**config.mk**
```make
export PLATFORM = asap7
export DESIGN_NAME = lsb_first_serializer
export DESIGN_NICKNAME = d
export VERILOG_FILES = /design/src/rtl/serializer_defs_pkg.sv /design/src/rtl/serializer_bit_counter.sv /design/src/rtl/lsb_first_serializer.sv
export SDC_FILE = /design/constraint.sdc
export NUM_CORES = 1
export LEC_CHECK = 0
export ABC_AREA = 1
export BUFFER_PORTS_ARGS = -buffer_cell BUFx2_ASAP7_75t_R
export CAP_MARGIN = 0
export CORE_MARGIN = 1
export CORE_UTILIZATION = 45
export CORNER = WC
export DETAILED_ROUTE_END_ITERATION = 8
export GPL_ROUTABILITY_DRIVEN = 1
export MAX_ROUTING_LAYER = M5
export PLACE_DENSITY_LB_ADDON = 0.05
export SETUP_SLACK_MARGIN = 50.0
export SYNTH_ARGS = -nofsm -noshare
export SYNTH_HDL_FRONTEND = slang
export SYNTH_SLANG_ARGS = --single-unit
```
**constraint.sdc**
```tcl
# times in ps, capacitances in fF
create_clock -name clk -period 420 [get_ports clk]
set_clock_uncertainty 5 [all_clocks]
set_input_delay 105 -clock clk [delete_from_list [all_inputs] [get_ports clk]]
set_output_delay 105 -clock clk [all_outputs]
set_load 2 [all_outputs]
```
**src/rtl/serializer_defs_pkg.sv**
```systemverilog
// Shared definitions for the LSB-first serializer: FSM state encodings and
// the frame-length helper. Honours the SERIALIZER_PARITY_EN build macro.
package serializer_defs;

    // 2-bit state encodings, kept as plain constants for legacy tools.
    localparam logic [1:0] ST_IDLE   = 2'd0;
    localparam logic [1:0] ST_SHIFT  = 2'd1;
    localparam logic [1:0] ST_PARITY = 2'd2;

`ifdef SERIALIZER_PARITY_EN
    localparam bit PARITY_EN = 1'b1;
`else
    localparam bit PARITY_EN = 1'b0;
`endif

    // Number of serial bits per frame: data bits plus the optional parity slot.
    function automatic int unsigned FRAME_LEN(input int unsigned width);
        return PARITY_EN ? (width + 1) : width;
    endfunction

endpackage

```
**src/rtl/serializer_bit_counter.sv**
```systemverilog
// Frame bit counter for the LSB-first serializer.
// Synchronous clear has priority over increment; tc_o flags count == TERM.
module serializer_bit_counter #(
    parameter int unsigned CNT_W = 4,
    parameter int unsigned TERM  = 7
) (
    input  logic             clk,
    input  logic             rst_n,
    input  logic             clr_i,
    input  logic             inc_i,
    output logic [CNT_W-1:0] count_o,
    output logic             tc_o
);

    logic [CNT_W-1:0] count_q, count_d;

    // Next count: clear wins, otherwise step by one when asked.
    always_comb begin
        count_d = count_q;
        if (clr_i) begin
            count_d = '0;
        end else if (inc_i) begin
            count_d = count_q + 1'b1;
        end
    end

    // Counter register, async active-low reset.
    always_ff @(posedge clk or negedge rst_n) begin
        if (!rst_n) begin
            count_q <= '0;
        end else begin
            count_q <= count_d;
        end
    end

    // Output view of the count and its terminal value.
    always_comb begin
        count_o = count_q;
        tc_o    = (count_q == CNT_W'(TERM));
    end

endmodule

```
**src/rtl/lsb_first_serializer.sv**
```systemverilog
// LSB-first serializer: takes one parallel word per valid/ready handshake and
// shifts it out one bit per clock, bit 0 first, with first/last frame markers.
// Build option: define SERIALIZER_PARITY_EN to append an even-parity bit to
// every frame (frame becomes WIDTH+1 bits, ser_last moves to the parity bit).
module lsb_first_serializer
    import serializer_defs::*;
#(
    parameter int unsigned WIDTH = 8,
    parameter int unsigned CNT_W = 4
) (
    input  logic             clk,
    input  logic             rst_n,
    input  logic [WIDTH-1:0] in_data,
    input  logic             in_valid,
    output logic             in_ready,
    output logic             ser_out,
    output logic             ser_valid,
    output logic             ser_first,
    output logic             ser_last,
    output logic             busy
);

    // Counter value carried by the final frame bit (data MSB or parity slot).
    localparam int unsigned LAST_IDX = FRAME_LEN(WIDTH) - 1;

    logic [1:0]       state_q, state_d;
    logic [WIDTH-1:0] shift_q, shift_d;
`ifdef SERIALIZER_PARITY_EN
    logic             parity_q, parity_d;
`endif

    logic [CNT_W-1:0] count;
    logic             count_tc;
    logic             cnt_clr;
    logic             cnt_inc;
    logic             last_data;
    logic             accept;

    serializer_bit_counter #(
        .CNT_W (CNT_W),
        .TERM  (WIDTH - 1)
    ) u_bit_counter (
        .clk     (clk),
        .rst_n   (rst_n),
        .clr_i   (cnt_clr),
        .inc_i   (cnt_inc),
        .count_o (count),
        .tc_o    (count_tc)
    );

    // Output flags decoded from state and bit position.
    always_comb begin
        busy      = (state_q != ST_IDLE);
        ser_valid = busy;
        ser_first = (state_q == ST_SHIFT) && (count == '0);
        ser_last  = busy && (count == CNT_W'(LAST_IDX));
        // Ready while idle and on the last frame bit, so frames can abut.
        in_ready  = (state_q == ST_IDLE) || ser_last;
        ser_out   = 1'b0;
        if (state_q == ST_SHIFT) begin
            ser_out = shift_q[0];
        end
`ifdef SERIALIZER_PARITY_EN
        if (state_q == ST_PARITY) begin
            ser_out = parity_q;
        end
`endif
    end

    // Handshake and last-data-bit detection.
    always_comb begin
        accept    = in_valid && in_ready;
        last_data = (state_q == ST_SHIFT) && count_tc;
    end

    // FSM, shift register and counter control.
    always_comb begin
        state_d = state_q;
        shift_d = shift_q;
        cnt_clr = 1'b0;
        cnt_inc = 1'b0;
`ifdef SERIALIZER_PARITY_EN
        parity_d = parity_q;
`endif

        case (state_q)
            ST_IDLE: begin
            end
            ST_SHIFT: begin
                if (!last_data) begin
                    shift_d = shift_q >> 1;
                    cnt_inc = 1'b1;
                end else begin
`ifdef SERIALIZER_PARITY_EN
                    state_d = ST_PARITY;
                    shift_d = '0;
                    cnt_inc = 1'b1;
`else
                    state_d = ST_IDLE;
                    shift_d = '0;
                    cnt_clr = 1'b1;
`endif
                end
            end
`ifdef SERIALIZER_PARITY_EN
            ST_PARITY: begin
                state_d  = ST_IDLE;
                shift_d  = '0;
                parity_d = 1'b0;
                cnt_clr  = 1'b1;
            end
`endif
            default: begin
                state_d = ST_IDLE;
                shift_d = '0;
                cnt_clr = 1'b1;
            end
        endcase

        // A new word (only possible when idle or on the last frame bit)
        // overrides the end-of-frame transition and restarts at bit 0.
        if (accept) begin
            state_d = ST_SHIFT;
            shift_d = in_data;
            cnt_clr = 1'b1;
            cnt_inc = 1'b0;
`ifdef SERIALIZER_PARITY_EN
            parity_d = ^in_data;
`endif
        end
    end

    // State registers; reset abandons any frame in progress.
    always_ff @(posedge clk or negedge rst_n) begin
        if (!rst_n) begin
            state_q  <= ST_IDLE;
            shift_q  <= '0;
`ifdef SERIALIZER_PARITY_EN
            parity_q <= 1'b0;
`endif
        end else begin
            state_q  <= state_d;
            shift_q  <= shift_d;
`ifdef SERIALIZER_PARITY_EN
            parity_q <= parity_d;
`endif
        end
    end

endmodule

```
==> results.py, run 1 <==
metrics = {
    "pwr": {
        "p_per_area_nw_per_um2": 11400,
        "clock_power_share": 0.091,
        "p_int_mw": 0.109,
        "power_frac_comb": 0.637,
        "power.leakage_nw": 173,
        "p_seq_frac": 0.272,
        "ir_worst_vdd_mv": 6.18,
        "p_sw_mw": 0.0796,
        "p_sw_frac": 0.422,
    },
    "timing": {
        "hold_viol": 0,
        "worst_slack_ps": 12.3,
        "post-route-period-util": 0.971,
        "finalMaxSlewViolations": 0,
        "rsz0062_at_grt": "true",
        "slew_headroom": 0.705,
        "setup_violations": 0,
        "fmax_mhz": 2450,
        "min_period_ps": 408,
        "tightest_slew_ps": 94.5,
    },
    "setup_path": {
        "critPathCapture": "ser_last",
        "cp_slowest_stage_delay_ps": 117,
        "r2r-end": "u_bit_counter.count_o[3]",
        "path_delay_family": "flip-flops",
        "crit_cells": 4,
        "cp.buffers_inverters": 3,
        "crit_fanout": 4,
        "worstPathCellList": "BUFx6f > INVx6 > AND3x1 > BUFx3",
        "rrSetupSlack_ps": 70,
        "r2r_start": "state_q[0]",
        "startpoint_type": "flop",
        "critPathArrivalTime_ps": 298,
        "cp_slowest_cell": "DFFASRHQNx1",
        "path_class": "reg2out",
        "cp-end-kind": "primary output",
        "cp-startpoint": "state_q[0]",
        "worstRegToRegCells": 6,
        "required_ps": 310,
    },
    "routing": {
        "avgRoutedWirePerCell_um": 1.34,
        "vias_per_cell": 5.17,
        "first_iter_violations": 19,
        "ant_nets": 0,
        "drt-total-wl_um": 224,
        "drtPass1Iterations": 2,
        "drc": 0,
        "vias": 864,
    },
    "cts": {
        "root_buffer": "BUFx2",
        "cts_buffers": 3,
        "cts.path.max_buffers": 2,
        "insertion_delay_ps": 61,
        "cts_tree": "done",
        "clkSinkCount": 13,
        "clkTransAtPathRegs_ps": 38,
        "cts.htree.levels": 1,
        "cts_hold_buf": 0,
    },
    "global_route": {
        "grt_use_total": 0.0795,
        "grt_pass1_wl_um": 389,
        "grt-ovfl-total": 0,
        "grt_pass1_vias": 858,
        "grt_max_degree": 14,
    },
    "final_layout": {
        "final_layout_size_suffix_gt1_frac": 0.397,
        "antennaDiodeCount": 0,
        "nFillCells": 138,
        "syn_to_final_growth_pct": 37.7,
        "final_cell_mix": "BUFx2 (27), AOI21x1 (16), DFFASRHQNx1 (13), TIEHIx1 (13)",
        "post-route-util": 0.664,
        "layout.nets": 143,
        "layout_commonest_cell": "BUFx2",
    },
    "synthesis": {
        "avgSynthCellArea_um2": 0.143,
        "synthArstFlopShare": 1.00,
        "ys.flop_type": "DFFASRHQNx1",
        "synth.distinct_cells": 20,
        "ys_ff_latch": 13,
        "ys_warn_count": 1,
        "synth_seq_area_share": 0.410,
        "synthesis.instances": 84,
        "syn_area_um2": 12.0,
    },
    "floorplanning": {
        "ioPinCount": 17,
        "core_um2": 24.9,
        "die_w_um": 7.17,
        "die-area_um2": 51.4,
        "rows": 18,
        "start_util": 0.482,
        "dieHeight_um": 7.17,
    },
    "place": {
        "place_congestion": 0.507,
        "place_ws_ps": 55.5,
        "port-buffer-count": 16,
        "place_hpwl_um": 151,
    },
    "worst_hold_path": {
        "hold_class": "in2async",
    },
    "outcome": {
        "status": "complete, no violations",
    },
    "flow_run": {
        "cap_violations": 0,
    },
}
power by group through the flow:
stage | sequential (mW) | combinational (mW) | clock (mW)
2_1_floorplan | 0.0523 | 0.0773 | 0
3_3_place_gp | 0.0551 | 0.0851 | 0
3_5_place_dp | 0.0552 | 0.0852 | 0
4_1_cts | 0.0513 | 0.113 | 0.0173
5_1_grt | 0.0522 | 0.126 | 0.0188
6_report | 0.0513 | 0.120 | 0.0171
metrics by stage:
| stage | setup TNS [ps] | instances | cell area (um^2) | total power, mW | hold slack [ps] |
|---|---|---|---|---|---|
| floorplan | 0 | 96 | 12.6 | 0.130 | 71.8 |
| global placement | 0 | 146 | 14.4 | 0.140 | 93.9 |
| detailed placement | 0 | 146 | 14.4 | 0.140 | 95.5 |
| CTS | 0 | 164 | 16.2 | 0.181 | 37.9 |
| global route | -1.01 | 167 | 16.6 | 0.197 | 34.4 |
| finish | 0 | 167 | 16.6 | 0.189 | 38.3 |
repair_timing:
| item | 4_1_cts | 5_1_grt |
|---|---|---|
| resized for setup | 14 | 3 |
| setup endpoints to repair | 6 | 8 |
| pin swaps | 3 | 2 |
| setup buffers | 14 | 3 |
worst reg2reg max path, delay by kind of cell, from the launching register on:
family	cells	stage delay (ps)
flip-flops	1	110
AND/OR/NAND/NOR	2	96
buffers and inverters	3	84
AO/OA/AOI/OAI	1	26
synth_stat cells (2+ instances only):
master,number,area share
DFFASRHQNx1,13,0.41
NOR2x1,6,0.044
NAND3x1,7,0.093
AOI21x1,16,0.16
INVx2,2,0.0097
BUFx2,2,0.012
AND3x1,9,0.065
BUFx6f,3,0.036
INVx1,11,0.040
NOR2x2,2,0.024
NAND2x1,4,0.029
worst min-delay path by stage:
stage	endpoint	cells past startpoint
floorplan	shift_q[0]	0
global placement	u_bit_counter.count_o[2]	1
detailed placement	u_bit_counter.count_o[1]	1
CTS	shift_q[4]	1
global route	shift_q[4]	1
finish	shift_q[2]	1
cells by family (layout without fill, tap and decap cells):
| kind of cell | after synthesis | count (layout) | synth area share |
|---|---|---|---|
| buffers and inverters | 19 | 54 | 0.108 |
| and+or+nand+nor | 30 | 30 | 0.273 |
| AOI/OAI and AO/OA | 21 | 21 | 0.206 |
| other | 1 | 13 | 0.00364 |
| DFF | 13 | 13 | 0.410 |
routing by layer:
metal | up-vias | wire [um] | track usage | share of wire
M7 | - | 0 | - | 0
M6 | 0 | 0 | - | 0
M5 | 0 | 6 | 0.0211 | 0.027
M4 | 12 | 12 | 0.0223 | 0.054
M3 | 33 | 116 | 0.124 | 0.52
M2 | 466 | 87 | 0.130 | 0.39
M1 | 353 | - | - | -
flip-flops by register name, summed over array words and instances (netlist names):
register               flops
shift_q                    8
state_q                    1
u_bit_counter.count_o      4
cell type report:
cell class	count	area, um^2	share of cell area
tap	36	1.05	0.0634
inverter	14	0.744	0.0449
sequential	13	4.93	0.298
multi-input combinational	51	5.82	0.351
clock buffer	4	0.292	0.0176
timing repair buffer	36	3.16	0.191
tie	13	0.569	0.0343
Power figures use the tool's default switching activity.
==> inputs of run 2 (changes only) <==
- PLACE_DENSITY: not set -> 0.72
- PLACE_DENSITY_LB_ADDON: 0.05 -> not set
==> run 2 against run 1 <==
Effect of this change: global-route usage shrank 0.15 points; first-iteration DRC count shrank 16%; sequential power grew 1%; routed wire length grew 0.89%; clock power is essentially flat; flip-flop and latch count is the same; design area grew 1.4%; utilization grew 0.94 points; setup slack lost 6.6 ps.
==> results.py, run 2 (synthesis gave the netlist of run 1 again) <==
metrics = {
    "final_layout": {
        "layout.nets": 144,
        "layout_commonest_cell": "BUFx2",
        "final_cell_mix": "BUFx2 (25), AOI21x1 (16), DFFASRHQNx1 (13), TIEHIx1 (13)",
        "final_layout_size_suffix_gt1_frac": 0.409,
        "antennaDiodeCount": 0,
        "largest_reg_flops": 8,
        "post-route-util": 0.674,
        "syn_to_final_growth_pct": 39.6,
        "regMostFlops": "shift_q",
    },
    "routing": {
        "m4WireLength_um": 19,
        "wl_m2_um": 80,
        "drt-total-wl_um": 226,
        "dr_wl_m3_um": 117,
        "drc": 0,
        "vias": 898,
        "avgRoutedWirePerCell_um": 1.35,
        "first_iter_violations": 16,
        "drtPass1Iterations": 2,
        "ant_nets": 0,
        "vias_per_cell": 5.35,
    },
    "setup_path": {
        "critPathMostFrequentCell": "BUFx3",
        "startpoint_type": "flop",
        "cp.buffers_inverters": 2,
        "rrSetupSlack_ps": 68,
        "required_ps": 310,
        "cp-end-kind": "primary output",
        "path_class": "reg2out",
        "critPathArrivalTime_ps": 304,
        "path_delay_family": "flip-flops",
        "crit_fanout": 2,
        "cp_slowest_cell": "DFFASRHQNx1",
        "cp_slowest_stage_delay_ps": 113,
        "worstPathCellList": "BUFx3 > NOR2x2 > AND3x1 > BUFx3",
    },
    "floorplanning": {
        "rows": 18,
        "start_util": 0.482,
        "die-area_um2": 51.4,
        "dieHeight_um": 7.17,
        "core_um2": 24.9,
        "ioPinCount": 17,
        "die_w_um": 7.17,
    },
    "outcome": {
        "status": "complete, no violations",
    },
    "place": {
        "place_hpwl_um": 157,
        "port-buffer-count": 16,
        "place_ws_ps": 57.0,
        "place_congestion": 0.497,
    },
    "timing": {
        "fmax_mhz": 2410,
        "min_period_ps": 414,
        "slew_headroom": 0.595,
        "hold_viol": 0,
        "finalMaxSlewViolations": 0,
        "worst_slack_ps": 5.74,
        "post-route-period-util": 0.986,
        "rsz0062_at_grt": "true",
        "setup_violations": 0,
        "tightest_slew_ps": 130,
    },
    "flow_run": {
        "cap_violations": 0,
    },
    "pwr": {
        "p_per_area_nw_per_um2": 11200,
        "clock_power_share": 0.090,
        "p_seq_frac": 0.276,
        "power_frac_comb": 0.634,
        "p_sw_frac": 0.428,
        "power.leakage_nw": 180,
        "total_power_mw": 0.188,
        "ir_worst_vdd_mv": 5.71,
        "p_int_mw": 0.107,
        "p_sw_mw": 0.0804,
    },
    "cts": {
        "cts_hold_buf": 0,
        "cts_tree": "done",
        "clkSinkCount": 13,
        "insertion_delay_ps": 61,
        "cts_buffers": 3,
        "root_buffer": "BUFx2",
        "cts.htree.levels": 1,
        "clkTransAtPathRegs_ps": 37,
        "cts.path.max_buffers": 2,
    },
    "global_route": {
        "grt_max_degree": 14,
        "grt_pass1_wl_um": 381,
        "grt_use_total": 0.0780,
        "grt_pass1_vias": 863,
        "grt-ovfl-total": 0,
    },
    "worst_hold_path": {
        "hold_class": "in2async",
    },
}
[run 2: changes by cell type in the layout (fill, tap and decap cells not counted), sizes merged]
cell and delta:
NOR2 +1
[run 2: worst reg2reg max path, stage delays in order, from the launching register on]
cell         delay, ps
DFFASRHQNx1        113
BUFx6f              41
INVx6               11
BUFx6f              25
BUFx3               32
NOR2x2              28
BUFx3               37
AOI21x1             14
AOI21x1             20
[run 2: metal layers]
metal  part of all wire  up-vias  GRT usage
M2                 0.35      475      0.132
M5                0.035        0     0.0270
M3                 0.52       53      0.116
M6                    0        0          -
M4                0.084       14     0.0182
M7                    0        -          -
M1                    -      356          -
[run 2: power by group through the flow]
stage / clock [mW] / sequential, mW / combinational (mW)
3_3_place_gp: 0 / 0.0547 / 0.0851
2_1_floorplan: 0 / 0.0523 / 0.0773
6_report: 0.0169 / 0.0519 / 0.119
4_1_cts: 0.0171 / 0.0515 / 0.105
5_1_grt: 0.0183 / 0.0528 / 0.125
3_5_place_dp: 0 / 0.0552 / 0.0858
[run 2: final timing paths]
kind                                     startpoint                  endpoint  cells past startpoint
setup / recovery           u_bit_counter.count_o[2]                  ser_last                      4
hold / removal                                rst_n                shift_q[2]                      1
setup reg to reg                         state_q[0]                shift_q[1]                      8
hold reg to reg                          shift_q[7]                shift_q[6]                      3
max in group asynchronous                     rst_n  u_bit_counter.count_o[0]                      1
min in group clk                         in_data[7]                shift_q[7]                      2
[run 2: area by class of cell]
class                           instances  area, um^2
Clock buffer                            4       0.292
Timing Repair Buffer                   36        3.19
Fill cell                             128        8.14
Tap cell                               36        1.05
Multi-Input combinational cell         52        6.02
Tie cell                               13       0.569
Sequential cell                        13        4.93
Inverter                               14       0.744
[run 2: metrics by stage]
stage | TNS, ps | cells | cell area [um^2] | hold WS (ps)
finish | 0 | 168 | 16.8 | 37.6
global route | -6.31 | 168 | 16.8 | 37.1
CTS | 0 | 159 | 15.7 | 37.9
detailed placement | 0 | 146 | 14.4 | 96.0
global placement | 0 | 146 | 14.4 | 94.6
floorplan | 0 | 96 | 12.6 | 71.8
[run 2: timing repair]
item,in CTS,in global routing
setup buffers,9,8
resized for setup,8,9
gates cloned,0,1
endpoints found under the hold margin,0,0
setup endpoints to repair,6,9
pin swaps,1,3
==> inputs of run 3 (changes only) <==
- CORE_UTILIZATION: 45 -> 55
- PLACE_DENSITY: 0.72 -> 0.84
==> run 3 against run 2 <==
Effect of this change: register-to-register slack lost 9 ps; cell count shrank 5.4%; power shrank 6.2%; design area shrank 6.0%; critical path depth is the same; clock-buffer cell count is the same; hold slack gained 2.0 ps; die area shrank 13%; flip-flop and latch count is the same; critical endpoint unchanged; highest routed layer unchanged.
==> results.py, run 3 (synthesis gave the netlist of run 1 again) <==
metrics = {
    "final_layout": {
        "layout_commonest_cell": "BUFx2",
        "syn_to_final_growth_pct": 31.3,
        "regMostFlops": "shift_q",
        "final_cell_mix": "BUFx2 (25), AOI21x1 (16), DFFASRHQNx1 (13), TIEHIx1 (13), INVx1 (10)",
        "antennaDiodeCount": 0,
        "largest_reg_flops": 8,
        "layout.nets": 137,
        "final_layout_size_suffix_gt1_frac": 0.360,
    },
    "floorplanning": {
        "ioPinCount": 17,
        "die-area_um2": 44.6,
        "die_w_um": 6.68,
        "rows": 17,
        "start_util": 0.564,
        "core_um2": 21.3,
        "dieHeight_um": 6.68,
    },
    "setup_path": {
        "required_ps": 310,
        "r2r-end": "u_bit_counter.count_o[2]",
        "critPathArrivalTime_ps": 299,
        "cp-end-kind": "primary output",
        "worstRegToRegCells": 7,
        "crit_fanout": 2,
        "r2r_start": "state_q[0]",
        "path_class": "reg2out",
        "rrSetupSlack_ps": 59,
        "startpoint_type": "flop",
    },
    "cts": {
        "clkTransAtPathRegs_ps": 37,
        "cts_tree": "done",
        "clkSinkCount": 13,
        "cts.path.max_buffers": 2,
        "cts_hold_buf": 0,
        "root_buffer": "BUFx2",
        "cts_buffers": 3,
        "insertion_delay_ps": 60,
        "cts.htree.levels": 1,
    },
    "place": {
        "place_ws_ps": 53.9,
        "place_congestion": 0.511,
        "place_hpwl_um": 166,
        "port-buffer-count": 16,
    },
    "routing": {
        "drt-total-wl_um": 219,
        "dr_wl_m3_um": 118,
        "ant_nets": 0,
        "m4WireLength_um": 17,
        "wl_m2_um": 70,
        "first_iter_violations": 5,
        "vias": 874,
        "drtPass1Iterations": 2,
        "drc": 0,
        "vias_per_cell": 5.50,
        "avgRoutedWirePerCell_um": 1.38,
    },
    "flow_run": {
        "cap_violations": 0,
    },
    "timing": {
        "min_period_ps": 409,
        "worst_slack_ps": 11.1,
        "finalMaxSlewViolations": 0,
        "fmax_mhz": 2450,
        "post-route-period-util": 0.974,
        "hold_viol": 0,
        "slew_headroom": 0.611,
        "rsz0062_at_grt": "true",
        "finalSetupTns_ps": 0,
        "setup_violations": 0,
        "tightest_slew_ps": 125,
    },
    "outcome": {
        "status": "complete, no violations",
    },
    "pwr": {
        "p_per_area_nw_per_um2": 11200,
        "ir_worst_vdd_mv": 3.59,
        "power.leakage_nw": 155,
        "total_power_mw": 0.176,
    },
    "global_route": {
        "grt.m4_usage": 0.0194,
        "grt_max_degree": 14,
        "grt-busiest-layer": "M3",
        "grt_pass1_wl_um": 367,
        "grt_pass1_vias": 844,
        "use_m2": 0.133,
        "grt_use_m3": 0.143,
        "grt-ovfl-total": 0,
        "grt_use_total": 0.0877,
    },
    "worst_hold_path": {
        "hold_class": "in2async",
    },
}
-- run 3: layout make-up --
class | count | area, um^2
Sequential cell | 13 | 4.93
Inverter | 14 | 0.729
Tie cell | 13 | 0.569
Tap cell | 34 | 0.991
Clock buffer | 4 | 0.292
Fill cell | 103 | 5.53
Timing Repair Buffer | 30 | 2.46
Multi-Input combinational cell | 51 | 5.82
-- run 3: what timing repair did --
item,4_1_cts,5_1_grt
setup buffers,8,4
endpoints found under the setup margin,6,6
gates resized for setup,10,1
pin swaps,2,2
endpoints found under the hold margin,0,0
-- run 3: worst max-delay path by stage --
stage | slack [ps] | start | endpoint | cells past startpoint
global route | 2 | u_bit_counter.count_o[2] | ser_last | 4
CTS | 12 | u_bit_counter.count_o[2] | ser_last | 4
detailed placement | 54 | state_q[0] | ser_out | 3
global placement | 58 | state_q[0] | ser_out | 3
floorplan | 80 | u_bit_counter.count_o[0] | in_ready | 4
finish | 11 | u_bit_counter.count_o[2] | ser_last | 4
-- run 3: power breakdown --
| group | internal [mW] | leakage [nW] | switching [mW] |
|---|---|---|---|
| clock | 0.00751 | 3.77 | 0.00911 |
| combinational | 0.0483 | 122 | 0.0596 |
| sequential | 0.0429 | 29.3 | 0.00870 |
| total | 0.0988 | 155 | 0.0774 |
-- run 3: worst max-delay path, cell delays in order, from the launching register on --
cell and delay, ps:
DFFASRHQNx1 109, BUFx3 44, NOR2x2 18, AND3x1 37, BUFx3 29
-- run 3: metrics by stage --
stage / area [um^2] / instances / hold WS [ps] / utilization
global route: 15.8 / 159 / 37.2 / 0.741
finish: 15.8 / 159 / 39.6 / 0.741
floorplan: 12.6 / 96 / 71.8 / -
CTS: 15.5 / 155 / 39.4 / 0.726
global placement: 14.3 / 143 / 93.4 / 0.670
detailed placement: 14.3 / 143 / 96.6 / 0.670
-- run 3: per-layer routing --
metal  share of wire  vias up
M1                 -      341
M2              0.32      467
M3              0.54       52
M4             0.078       14
M5             0.055        0
M6                 0        0
M7                 0        -
